===== src/rtl/new_task_stream_arbiter.sv =====
// Merges per-accelerator new-task AXI-Streams into one stream, round-robin, one whole packet per grant.
// Latency: 1 cycle arbitration gap per packet; an accepted beat is visible on out_* the next cycle.
// Backpressure: 2-entry skid buffer; acc_tready[grant] drops only when both entries are occupied.
//
// Ports: clk/rst (sync, active-high); acc_t{valid,ready,data,last,dest} per port, packed by index;
//        out_t{valid,ready,data,last,id,dest} merged stream, out_tid = source port index.
// Optional: define NEW_TASK_ARB_PKT_CNT_EN to add pkt_count[31:0] (packets leaving on out_*, wraps).
module new_task_stream_arbiter #(
    parameter  int MAX_ACCS = 16,
    localparam int ACC_BITS = (MAX_ACCS > 1) ? $clog2(MAX_ACCS) : 1
) (
    input  logic                   clk,
    input  logic                   rst,
    input  logic [MAX_ACCS-1:0]    acc_tvalid,
    output logic [MAX_ACCS-1:0]    acc_tready,
    input  logic [64*MAX_ACCS-1:0] acc_tdata,
    input  logic [MAX_ACCS-1:0]    acc_tlast,
    input  logic [5*MAX_ACCS-1:0]  acc_tdest,
    output logic                   out_tvalid,
    input  logic                   out_tready,
    output logic [63:0]            out_tdata,
    output logic                   out_tlast,
    output logic [ACC_BITS-1:0]    out_tid,
    output logic [4:0]             out_tdest
`ifdef NEW_TASK_ARB_PKT_CNT_EN
    ,
    output logic [31:0]            pkt_count
`endif
);

    typedef enum logic {ARB, FWD} state_t;

    typedef struct packed {
        logic [63:0]         data;
        logic                last;
        logic [4:0]          dest;
        logic [ACC_BITS-1:0] tid;
    } beat_t;

    state_t              state;
    logic [ACC_BITS-1:0] grant;
    logic [ACC_BITS-1:0] last_grant;

    beat_t               buf_mem [2];
    logic                rd_ptr;
    logic                wr_ptr;
    logic [1:0]          count;

    // Round-robin pick: first valid port after last_grant, wrapping.
    logic                any_vld;
    logic [ACC_BITS-1:0] next_grant;
    int                  scan_idx;
    logic [ACC_BITS-1:0] scan_sel;

    always_comb begin
        any_vld    = 1'b0;
        next_grant = '0;
        scan_idx   = 0;
        scan_sel   = '0;
        for (int i = 1; i <= MAX_ACCS; i++) begin
            scan_idx = (int'(last_grant) + i) % MAX_ACCS;
            scan_sel = ACC_BITS'(scan_idx);
            if (!any_vld && acc_tvalid[scan_sel]) begin
                any_vld    = 1'b1;
                next_grant = scan_sel;
            end
        end
    end

    // Granted-port fields; other ports' inputs never reach the datapath.
    logic        sel_vld;
    logic [63:0] sel_data;
    logic        sel_last;
    logic [4:0]  sel_dest;

    assign sel_vld  = acc_tvalid[grant];
    assign sel_data = acc_tdata[64*grant +: 64];
    assign sel_last = acc_tlast[grant];
    assign sel_dest = acc_tdest[5*grant +: 5];

    logic buf_full;
    logic push;
    logic pop;

    assign buf_full = (count == 2'd2);
    assign push     = (state == FWD) && sel_vld && !buf_full;
    assign pop      = (count != 2'd0) && out_tready;

    // Ready is a decode of registered state only, so it never depends on
    // out_tready combinationally.
    always_comb begin
        acc_tready = '0;
        if (state == FWD && !buf_full) begin
            acc_tready[grant] = 1'b1;
        end
    end

    always_ff @(posedge clk) begin
        if (rst) begin
            state      <= ARB;
            grant      <= '0;
            last_grant <= ACC_BITS'(MAX_ACCS - 1);
        end else begin
            case (state)
                ARB: begin
                    if (any_vld) begin
                        grant <= next_grant;
                        state <= FWD;
                    end
                end
                FWD: begin
                    // Grant is held until tlast, however long the source stalls.
                    if (push && sel_last) begin
                        last_grant <= grant;
                        state      <= ARB;
                    end
                end
                default: state <= ARB;
            endcase
        end
    end

    always_ff @(posedge clk) begin
        if (rst) begin
            buf_mem[0] <= '0;
            buf_mem[1] <= '0;
            rd_ptr     <= 1'b0;
            wr_ptr     <= 1'b0;
            count      <= 2'd0;
        end else begin
            if (push) begin
                buf_mem[wr_ptr] <= '{data: sel_data, last: sel_last, dest: sel_dest, tid: grant};
                wr_ptr          <= ~wr_ptr;
            end
            if (pop) begin
                rd_ptr <= ~rd_ptr;
            end
            case ({push, pop})
                2'b10:   count <= count + 2'd1;
                2'b01:   count <= count - 2'd1;
                default: count <= count;
            endcase
        end
    end

    assign out_tvalid = (count != 2'd0);
    assign out_tdata  = buf_mem[rd_ptr].data;
    assign out_tlast  = buf_mem[rd_ptr].last;
    assign out_tid    = buf_mem[rd_ptr].tid;
    assign out_tdest  = buf_mem[rd_ptr].dest;

`ifdef NEW_TASK_ARB_PKT_CNT_EN
    always_ff @(posedge clk) begin
        if (rst) begin
            pkt_count <= '0;
        end else if (out_tvalid && out_tready && out_tlast) begin
            pkt_count <= pkt_count + 32'd1;
        end
    end
`endif

endmodule


===== config.mk =====
export PLATFORM = asap7
export DESIGN_NAME = new_task_stream_arbiter
export DESIGN_NICKNAME = d
export VERILOG_FILES = /design/src/rtl/new_task_stream_arbiter.sv
export SDC_FILE = /design/constraint.sdc
export NUM_CORES = 1
export LEC_CHECK = 0
export BUFFER_PORTS_ARGS = -buffer_cell BUFx2_ASAP7_75t_R
export CORE_AREA = 1 1 41.6 41.8
export CORNER = WC
export CTS_BUF_LIST = BUFx4_ASAP7_75t_R BUFx8_ASAP7_75t_R BUFx16f_ASAP7_75t_R
export CTS_CLUSTER_SIZE = 14
export DETAILED_ROUTE_END_ITERATION = 7
export DIE_AREA = 0 0 42.6 42.8
export PLACE_DENSITY = 0.48
export SETUP_SLACK_MARGIN = 40.0
export SLEW_MARGIN = 20
export SYNTH_ARGS = -nofsm -noshare
export SYNTH_HDL_FRONTEND = slang
export SYNTH_SLANG_ARGS = --single-unit

===== constraint.sdc =====
# times in ps, capacitances in fF
create_clock -name clk -period 670 [get_ports clk]
set_input_delay 134 -clock clk [delete_from_list [all_inputs] [get_ports clk]]
set_output_delay 134 -clock clk [all_outputs]
set_load 0.5 [all_outputs]

* Yosys cells after proc, flatten, opt, wreduce, memory -nomap -nowiden
Memories as Yosys holds them, arrays and structs flattened. A register that Yosys moved wholly into a read port is not among the register bits.
Index checks and enable logic that the tools add are counted.
** Operators by class
- Add/sub/neg operators :: 18
- $mul :: 1
- Divide/modulo/power cells :: 0
- Magnitude comparators :: 18
- Equal/unequal tests :: 3
- Shift operators :: 2
- Mux-type cells :: 85
- Bitwise logic cells :: 3
- Reductions and logical operators :: 42
** Operators with widths (count)
- $shiftx 1024x11->64 :: 1
- $lt 4x5->1 const B :: 17
- $shiftx 80x8->5 :: 1
- $mux 74 :: 1
- $reduce_or 74->1 :: 1
- $bmux 1 s4 :: 18
- $mux 4 :: 16
- $mux 1 :: 46
- $add 4x4->4 const B :: 8
- $logic_and 1x1->1 :: 21
- $add 4x3->4 const B :: 4
- $logic_not 1->1 :: 16
- $mux 16 :: 1
- $add 4x1->4 const B :: 2
- $add 4x2->4 const B :: 2
- $mul 3x4->7 const A :: 1
- $demux 1 s4 :: 1
- $eq 2x2->1 const B :: 2
- $ge 4x1->1 const B :: 1
- $pmux 2 s2 :: 1
- $reduce_and 2->1 :: 2
- $reduce_bool 2->1 :: 2
- $not 1->1 :: 3
- $add 2x1->2 const B :: 1
- 3 further kinds :: 3
** Word-level totals
- Flip-flop bits (word level) :: 13
- Bits in latches :: 0
- Bits in writable memories :: 148
- Bits in read-only memories :: 0
- Bits of input ports :: 1139
- Logic and storage cells :: 179
- Memories kept :: 1
** Memory list
- buf_mem :: depth 2, width 74, read ports 1, clocked after Yosys merged registers in 1, write ports 2, RTL line 44 : beat_t buf_mem [2];

* Longest topological paths before layout
Gate-level depths: netlist of the first run.
- Depth in word-level cells :: 51
- Gate-level depth with buffers :: 15
- Gate-level depth less buffers :: 11

* Least setup slack after synthesis of the first run
Ideal clock, no wire load.
- Kind :: register to register
- From :: register last_grant[2]
- To :: register grant[2]
- Library setup time :: 7.9 ps
- Arrival time :: 722.4 ps
- Data required time :: 662.1 ps
- Path slack :: -60.4 ps
- Cell stages (with the launch flop) :: 15
- Period minus slack after synthesis :: 730.4 ps
- Cell sequence :: DFFHQNx1 BUFx4f NOR3x2 OR3x1 OA33x2 OA211x2 AND3x2 AND4x1 BUFx6f AO22x2 AO221x1 OR4x1 OR4x1 OA211x2 BUFx6f
** On the way
- Cells in the longest elaborated chain, start to end :: 50
- Elaborated cells between the ends (all ways) :: 111
- Classes of those cells :: 16 x add/sub; 64 x mux; 31 x reduce/logical
** RTL lines
- start, declared :: RTL line 42 : logic [ACC_BITS-1:0] last_grant;
- start signal, assigned :: RTL line 102 : last_grant <= ACC_BITS'(MAX_ACCS - 1);
- start signal, assigned :: RTL line 114 : last_grant <= grant;
- $add 4x1->4 :: RTL line 61 : scan_idx = (int'(last_grant) + i) % MAX_ACCS;
- $bmux 1 s4 :: RTL line 63 : if (!any_vld && acc_tvalid[scan_sel]) begin
- $mux 1 (implied by the code) :: RTL line 63
- $mux 1 :: RTL line 63
- $logic_not 1->1 :: RTL line 63
- $logic_and 1x1->1 :: RTL line 63
- $mux 1 :: RTL line 63
- $logic_not 1->1 :: RTL line 63
- (+34 left out)
- $mux 1 :: RTL line 63
- $logic_not 1->1 :: RTL line 63
- $logic_and 1x1->1 :: RTL line 63
- $mux 1 :: RTL line 63
- $logic_not 1->1 :: RTL line 63
- $logic_and 1x1->1 :: RTL line 63
- $mux 1 :: RTL line 63
- $reduce_and 2->1 (no line)
- end signal, assigned :: RTL line 107 : grant <= next_grant;
- end, declared :: RTL line 41 : logic [ACC_BITS-1:0] grant;
Several ways; a longest one is shown, not always the timed one. The select of a mux whose other input is x is not followed.
A chain may end at the register's enable or synchronous reset.

* Final worst setup path of the first run
- From :: register last_grant[1]
- To :: register grant[1]
Same word-level chain as after synthesis.

==> impl_metrics.tcl, run 1 <==
set metrics [dict create \
    drc 0 \
    grt_pass1_vias 34000 \
    vias_per_cell 7.40 \
    dieWidth_um 42.6 \
    place_congestion 0.616 \
    ff2ff_path_depth 13 \
    detail-route-antenna-nets 0 \
    post-route-min-period_ps 728 \
    dr.pass1.iters 4 \
    post-place-ws_ps -53.9 \
    synth.distinct_cells 40 \
    fin_setup_tns_ps -215 \
    utilization_pct 28.3 \
    cts_tree "done" \
    total_power_mw 3.17 \
    clock_path_buffers 2 \
    synth_area_um2 342 \
    h-tree-depth 4 \
    drv_cap 0 \
    placed_cells 5098 \
    failed_checks "negative setup slack" \
    core_mm2 0.00164 \
    cts_buffers 17 \
    path_clk_slew_ps 21 \
    ctsHoldBuffers 0 \
    worst_pin_slew_ps 262 \
    synth_most_common_cell "NAND2x1" \
    dpl.hpwl_um 14200 \
    dieArea_mm2 0.00182 \
    cts_root_buffer "BUFx8" \
    cp-startpoint "last_grant[1]" \
    nFillCells 8419 \
    p_leak_nw 5980 \
    rows 150 \
    cts_sinks 162 \
    num_vias 38500 \
    async_flop_share_pct 0 \
    ys_warn_count 1 \
    r2r-start "last_grant[1]" \
    syn2layout_area_growth_pct 35.9 \
    cp.required_ps 772 \
    status "complete, but fails checks" \
    wl_um 17500 \
    slew_headroom_pct 18.1 \
    syn_inst 3637 \
    report.final.slew_viol_count 0 \
    syn_avg_cell_area_um2 0.0941 \
    yosysTopAreaCellShare_pct 23.0 \
    clock_latency_ps 125 \
    io_pins 1230 \
    holdWs_ps 55.2 \
    rsz0062_at_grt "true" \
    syn-num-nets 4776 \
    synth_largest_area_cell "OA211x2" \
    seq_area_frac_synth_pct 13.8 \
    port_buffers 1229 \
    endpoint "grant[1]" \
    synth.area.top_cells "OA211x2, NAND2x1, DFFHQNx1, INVx1, BUFx2" \
    crit_fanout 17 \
    setup_ws_ps -58.4 \
    setup_viol_count_final 5 \
    nets 5949 \
    peakVddDrop_v 0.00253 \
    start_util_pct 20.8 \
    diodes 0 \
    hold_viol 0 \
    fmax_mhz 1370 \
    regToRegEndpoint "grant[1]" \
    drive_gt1_share_pct 51.8 \
    hold_start "out_tready" \
    grt_pass1_wl_um 22900 \
    power.density_mw_per_mm2 6820 \
    cp-start-kind "flop" \
    place_area_um2 436 \
    grt_util_all_layers_pct 10.7 \
    grt_max_degree 95 \
    synth_commonest_cells "NAND2x1, OA211x2, INVx1, BUFx2, OR3x1" \
    critPathKind "flop to flop" \
    grt_overflow 0 \
    rrSetupSlack_ps -58 \
    end_kind "flop" \
    skew_ps 9.42 \
    drt_iter0_markers 968 \
    cp.arrival_ps 831 \
    routedWlPerCell_um 3.37 \
    final_cells 5199 \
    hp-class "input port to flop" \
    fin_area_um2 465 \
    die_y_um 42.8 \
    fin_crit_sh_pct 109 \
    synth_seq_cells 162 \
    synthFlopType "DFFHQNx1" \
]
[sequential cells by signal, summed over array words and instances (netlist names), named ones only]
name and flops:
rd_ptr 1, last_grant 4, count 2, wr_ptr 1, buf_mem 148, state 1, grant 4
[placed cells by master (no fill, tap or decap), types with 8 or more instances in the layout]
cell type     n
BUFx3        41
BUFx2      1382
BUFx6f       50
AND3x1      247
INVx1       660
XNOR2x2      17
OR2x2        13
OR3x1       321
AO21x1      114
DFFHQNx1    156
AND2x4        8
AND4x1       10
OA211x2     675
NAND2x2      42
OAI21x1       8
AND2x2       27
BUFx5         8
BUFx16f      24
OA21x2       87
NAND2x1     700
BUFx12f      51
NOR2x1       78
BUFx4f       10
[area by class of cell]
class / instances / area [um2] / share of cell area (%)
clock inverter: 9 / 1.31 / 0.282
clock buffer: 23 / 6.94 / 1.49
timing repair buffer: 1555 / 130 / 27.9
sequential: 162 / 47.4 / 10.2
multi-input combinational: 2407 / 239 / 51.4
tap: 376 / 11.0 / 2.36
inverter: 667 / 29.5 / 6.34
[how the worst min path moves through the flow]
stage | end | slack (ps) | cells after the start
6_report | count[1] | 55 | 3
5_1_grt | count[1] | 46 | 3
4_1_cts | count[1] | 44 | 3
3_5_place_dp | state | 104 | 2
3_3_place_gp | state | 106 | 2
2_1_floorplan | state | 99 | 2
[worst max-delay path, cell delays in order, from the launching register on]
cell and delay, ps:
DFFHQNx3 126, BUFx6f 50, AND2x2 40, XNOR2x2 53, OR3x1 32, AO21x2 38
AND3x1 51, AND4x2 69, BUFx6f 35, AND5x1 56, OR3x1 37, OR3x1 30
AND3x1 41, OA31x2 41
[cells by family after synthesis]
kind of cell | Yosys count | share of synthesized area, %
XOR/XNOR | 19 | 0.891
buffers and inverters | 1068 | 17.3
AO/OA/AOI/OAI | 918 | 30.2
AND/OR/NAND/NOR | 1470 | 37.8
flip-flops | 162 | 13.8
[report_power, final]
part           switching [mW]  leakage [nW]  internal [mW]
logic                    1.20          5380           1.28
clock network           0.110           166          0.180
registers              0.0552           434          0.335
total                    1.37          5980           1.80
[layer usage]
metal	vias to the layer above	global-route usage, %	routed length [um]
M1	14500	-	-
M2	20300	22.6	6330
M3	2935	18.9	7400
M4	811	5.85	2340
M5	4	5.54	1430
M6	4	0.0508	8
M7	-	0	0
[timing repair]
action | 4_1_cts | 5_1_grt
cloned | 6 | 23
endpoints found under the setup margin | 76 | 185
pin swaps | 20 | 23
gates resized for setup | 106 | 203
setup buffers | 17 | 23
Note: power is estimated with default switching activity, not from simulation.
==> run 2, diff against run 1 <==
- CELL_PAD_IN_SITES_DETAIL_PLACEMENT: not set -> 0
- CELL_PAD_IN_SITES_GLOBAL_PLACEMENT: not set -> 1
- CORE_AREA: 1 1 41.6 41.8 -> 1 1 41.4 41.6
- DIE_AREA: 0 0 42.6 42.8 -> 0 0 42.4 42.6
- PLACE_DENSITY: 0.48 -> 0.62
- SLEW_MARGIN: 20 -> not set
==> impl_metrics.tcl, run 2 (synthesized netlist as in run 1, its figures left out) <==
set metrics [dict create \
    status "complete, but fails checks" \
    failed_checks "negative setup slack" \
    peakVddDrop_v 0.00258 \
    drc 0 \
    crit_fanout 7 \
    cts_root_buffer "BUFx8" \
    detail-route-antenna-nets 0 \
    final_cell_mix "BUFx2, NAND2x1, OA211x2" \
    worst_pin_slew_ps 265 \
    cts_buffers 17 \
    grt_overflow 0 \
    dieWidth_um 42.4 \
    critPathKind "flop to flop" \
    path_clk_slew_ps 22 \
    final_cells 5090 \
    fmax_mhz 1380 \
    cts_sinks 162 \
    top_register "buf_mem" \
    wl_um 17200 \
    wl_m2_um 6450 \
    drt_iter0_markers 941 \
    rsz0062_at_grt "true" \
    holdWs_ps 58.5 \
    skew_ps 8.94 \
    vias_per_cell 7.35 \
    cp-start-kind "flop" \
    drv_cap 0 \
    hold_start "out_tready" \
    grt_pass1_wl_um 23100 \
    placed_cells 5036 \
    clock_path_buffers 2 \
    diodes 0 \
    post-route-min-period_ps 723 \
    core_mm2 0.00163 \
    cp.arrival_ps 841 \
    grt_max_degree 97 \
    routedWlPerCell_um 3.39 \
    place_area_um2 430 \
    drive_gt1_share_pct 49.7 \
    clock_latency_ps 123 \
    post-place-ws_ps -68.5 \
    io_pins 1230 \
    final_common_cell "BUFx2" \
    slowest_delay_ps 117 \
    h-tree-depth 4 \
    route.m3.wl_um 6760 \
    grt_util_all_layers_pct 11.0 \
    hp-class "input port to flop" \
    end_kind "flop" \
    rows 150 \
    nets 5840 \
    nFillCells 8460 \
    min_to "count[1]" \
    syn2layout_area_growth_pct 29.6 \
    setup_viol_count_final 5 \
    fin_crit_sh_pct 108 \
    dieArea_mm2 0.00181 \
    power.density_mw_per_mm2 6720 \
    start_util_pct 20.9 \
    ctsHoldBuffers 0 \
    fin_setup_tns_ps -206 \
    slew_headroom_pct 17.3 \
    worstPathCellList "BUFx12f > BUFx12f > XNOR2x2 > OR3x1 > BUFx3 > OA33x2 > AND3x1 > AND4x2 > BUFx3 > AO31x2 > AND2x2 > OR4x1 > OR4x1 > OA211x2" \
    rrSetupSlack_ps -53 \
    largest_reg_flops 148 \
    dr.pass1.iters 6 \
    grt_pass1_vias 33800 \
    setup_ws_ps -53.5 \
    wl_m4_um 2360 \
    top_regs "buf_mem: 148 flops, grant: 4 flops, last_grant: 4 flops" \
    die_y_um 42.6 \
    whs_path_depth 3 \
    port_buffers 1229 \
    cts_tree "done" \
    report.final.slew_viol_count 0 \
    place_congestion 0.628 \
    cp_slowest_cell "DFFHQNx3" \
    r2r-start "last_grant[1]" \
    fin_area_um2 443 \
    cp.required_ps 788 \
    dpl.hpwl_um 14300 \
    hold_viol 0 \
    ff2ff_path_depth 14 \
    num_vias 37400 \
    p_leak_nw 5380 \
    regToRegEndpoint "grant[2]" \
]
run 2: cell count changes in the layout (fill, tap and decap cells not counted), moves of 7 or more:
cell,change
BUFx16f,-7
NAND2x2,-41
NAND2x1,+41
BUFx2,-27
BUFx6f,-15
BUFx12f,-44
BUFx3,-7
run 2: area by class of cell:
type | instances | area, um2 | area share (%)
multi-input cells | 2407 | 236 | 53.3
repair buffers | 1446 | 111 | 24.9
flip-flops and latches | 162 | 47.4 | 10.7
inverters | 667 | 29.4 | 6.63
well taps | 376 | 11.0 | 2.47
clock buffers | 20 | 5.90 | 1.33
clock inverters | 12 | 2.76 | 0.622
run 2: how the worst max path moves through the flow:
stage,depth (start not counted),to,from,slack [ps]
4_1_cts,14,grant[2],last_grant[1],-45
3_3_place_gp,13,grant[1],last_grant[1],-66
2_1_floorplan,14,grant[2],last_grant[2],-51
3_5_place_dp,13,grant[1],last_grant[1],-68
5_1_grt,14,grant[1],last_grant[1],-65
6_report,14,grant[2],last_grant[1],-53
run 2: metrics by stage:
| stage | power [mW] | util, % |
|---|---|---|
| after floorplan | 2.15 | - |
| after global placement | 2.68 | 26.3 |
| after detailed placement | 2.68 | 26.3 |
| after CTS | 2.98 | 27.1 |
| after global routing | 3.11 | 27.1 |
| final | 2.98 | 27.1 |
run 2: where the power goes:
group	total, mW	switching, mW	internal (mW)
logic	2.33	1.17	1.15
clock network	0.271	0.113	0.158
registers	0.379	0.0445	0.335
run 2: repair_timing:
item,in CTS,in global routing
gates resized for setup,45,20
setup buffers,19,1
endpoints found under the setup margin,144,119
pin swaps,15,4
cloned,2,0
run 2: critical path, delay by kind of cell (launching register included):
family | cells | cell delay, ps
xor+xnor | 1 | 45
buf+inv | 4 | 141
compound gates | 3 | 149
flops | 1 | 117
simple gates | 6 | 261
run 2: metal layers:
metal	track usage, %	vias up	part of all wire, %
M1	-	14200	-
M7	0	-	0
M5	6.34	12	9.7
M4	6.68	787	14
M2	23.6	19500	37
M6	0	8	0
M3	18.2	2847	39
==> run 3, diff against run 2 <==
- BUFFER_PORTS_ARGS: -buffer_cell BUFx2_ASAP7_75t_R -> -buffer_cell BUFx4_ASAP7_75t_R
==> impl_metrics.tcl, run 3 (synthesized netlist as in run 1, its figures left out) <==
set metrics [dict create \
    cts_buffers 17 \
    drive_gt1_share_pct 50.2 \
    post-route-min-period_ps 730 \
    routedWlPerCell_um 3.50 \
    drt_iter0_markers 894 \
    grt_pass1_wl_um 23700 \
    peakVddDrop_v 0.00240 \
    p_sw_share_pct 42.7 \
    num_vias 37400 \
    drv_cap 0 \
    clockPowerShare_pct 8.8 \
    power_frac_comb_pct 79.0 \
    final_common_cell "BUFx4" \
    r2r-start "last_grant[1]" \
    dpl.hpwl_um 14800 \
    rrSetupSlack_ps -60 \
    switching_power_mw 1.33 \
    p_leak_nw 6460 \
    grt_pass1_vias 33400 \
    whs_path_depth 2 \
    multiInputGateArea_um2 237 \
    setup_viol_count_final 5 \
    rows 150 \
    hold_viol 0 \
    dr.pass1.iters 4 \
    end_kind "flop" \
    die_y_um 42.6 \
    grt_max_degree 97 \
    vias_per_cell 7.31 \
    failed_checks "negative setup slack" \
    wl_um 17900 \
    place_congestion 0.619 \
    clock_path_buffers 2 \
    slew_headroom_pct 13.4 \
    ff2ff_path_depth 13 \
    regToRegEndpoint "grant[2]" \
    cts_root_buffer "BUFx8" \
    cts_sinks 162 \
    setup_ws_ps -60.2 \
    largest_reg_flops 148 \
    report.final.slew_viol_count 0 \
    nFillCells 8317 \
    dieWidth_um 42.4 \
    seqPwrFrac_pct 12.2 \
    path_clk_slew_ps 20 \
    power.density_mw_per_mm2 6420 \
    status "complete, but fails checks" \
    h-tree-depth 4 \
    rsz0062_at_grt "true" \
    cts_tree "done" \
    utilization_pct 29.6 \
    syn2layout_area_growth_pct 41.4 \
    io_pins 1230 \
    top_register "buf_mem" \
    top_regs "buf_mem: 148 flops, grant: 4 flops, last_grant: 4 flops" \
    min_to "wr_ptr" \
    holdWs_ps 63.2 \
    cp-start-kind "flop" \
    nets 5873 \
    port_buffers 1229 \
    drc 0 \
    core_mm2 0.00163 \
    critPathKind "flop to flop" \
    worst_pin_slew_ps 277 \
    cp.arrival_ps 837 \
    hold_start "rst" \
    start_util_pct 20.9 \
    detail-route-antenna-nets 0 \
    diodes 0 \
    clock_latency_ps 120 \
    fmax_mhz 1370 \
    dieArea_mm2 0.00181 \
    intPower_mw 1.77 \
    final_cells 5123 \
    final_cell_mix "BUFx4, NAND2x1, OA211x2" \
    fin_crit_sh_pct 109 \
    grt_util_all_layers_pct 11.3 \
    cp.required_ps 777 \
    skew_ps 8.62 \
    placed_cells 5044 \
    grt_overflow 0 \
    seq_area_um2 47.4 \
    crit_fanout 6 \
    hp-class "input port to flop" \
]
==> run 3: changes by cell type in the layout (fill, tap and decap cells not counted), sizes merged <==
cell	change
INV	+4
BUF	+36
CKINVDC	-7
==> run 3: worst max-delay path by stage <==
stage	from	end	slack, ps	cells after the start
final	last_grant[1]	grant[2]	-60	13
after global routing	last_grant[1]	grant[2]	-68	13
after CTS	last_grant[1]	grant[2]	-56	14
after detailed placement	last_grant[1]	grant[1]	-64	13
after global placement	last_grant[1]	grant[1]	-60	13
after floorplan	last_grant[2]	grant[2]	-51	14
==> run 3: critical path, stage by stage, from the launching register on <==
cell and delay (ps):
DFFHQNx3 115, BUFx6f 41, BUFx6f 27, XNOR2x2 43
OR3x1 59, OR3x1 48, OA211x2 59, OA211x2 63
AND4x1 31, AND2x4 33, AND3x1 27, OR4x1 60
OR4x1 56, OA211x2 54
==> run 3: power groups by stage <==
| stage | Combinational (mW) | Sequential [mW] | Clock (mW) |
|---|---|---|---|
| 5_1_grt | 2.58 | 0.384 | 0.287 |
| 4_1_cts | 2.42 | 0.381 | 0.279 |
| 6_report | 2.46 | 0.380 | 0.273 |
| 3_5_place_dp | 2.38 | 0.397 | 0 |
| 2_1_floorplan | 1.77 | 0.377 | 0 |
| 3_3_place_gp | 2.38 | 0.398 | 0 |
==> run 3: stage by stage <==
| stage | power, mW | TNS, ps | worst slack, ps | cell area, um2 |
|---|---|---|---|---|
| final | 3.11 | -187 | -60.2 | 484 |
| after global routing | 3.25 | -243 | -67.6 | 484 |
| after CTS | 3.08 | -177 | -56.2 | 478 |
| after detailed placement | 2.77 | -284 | -64.1 | 468 |
| after global placement | 2.77 | -268 | -59.9 | 468 |
| after floorplan | 2.15 | -51.5 | -51.5 | 342 |
==> run 3: area by class of cell <==
cell class	count	area share [%]
Inverter	667	6.07
Tap cell	376	2.27
Clock buffer	23	1.34
Multi-Input combinational cell	2407	49.0
Timing Repair Buffer	1479	31.4
Clock inverter	9	0.169
Sequential cell	162	9.80
==> run 3: what timing repair did <==
action / CTS / global route
cloned: 1 / 8
pin swaps: 13 / 32
gates resized for setup: 29 / 86
setup endpoints to repair: 117 / 121
hold buffers: 0 / 0
setup buffers: 17 / 21
==> run 3: per-layer routing <==
layer	wire, um	up-vias	part of all wire, %	global-route usage [%]
M1	-	14300	-	-
M4	2580	813	14	7.61
M2	6600	19500	37	23.9
M7	1	-	0.0056	0
M6	4	4	0.022	0
M5	1880	16	10	7.08
M3	6870	2749	38	18.2
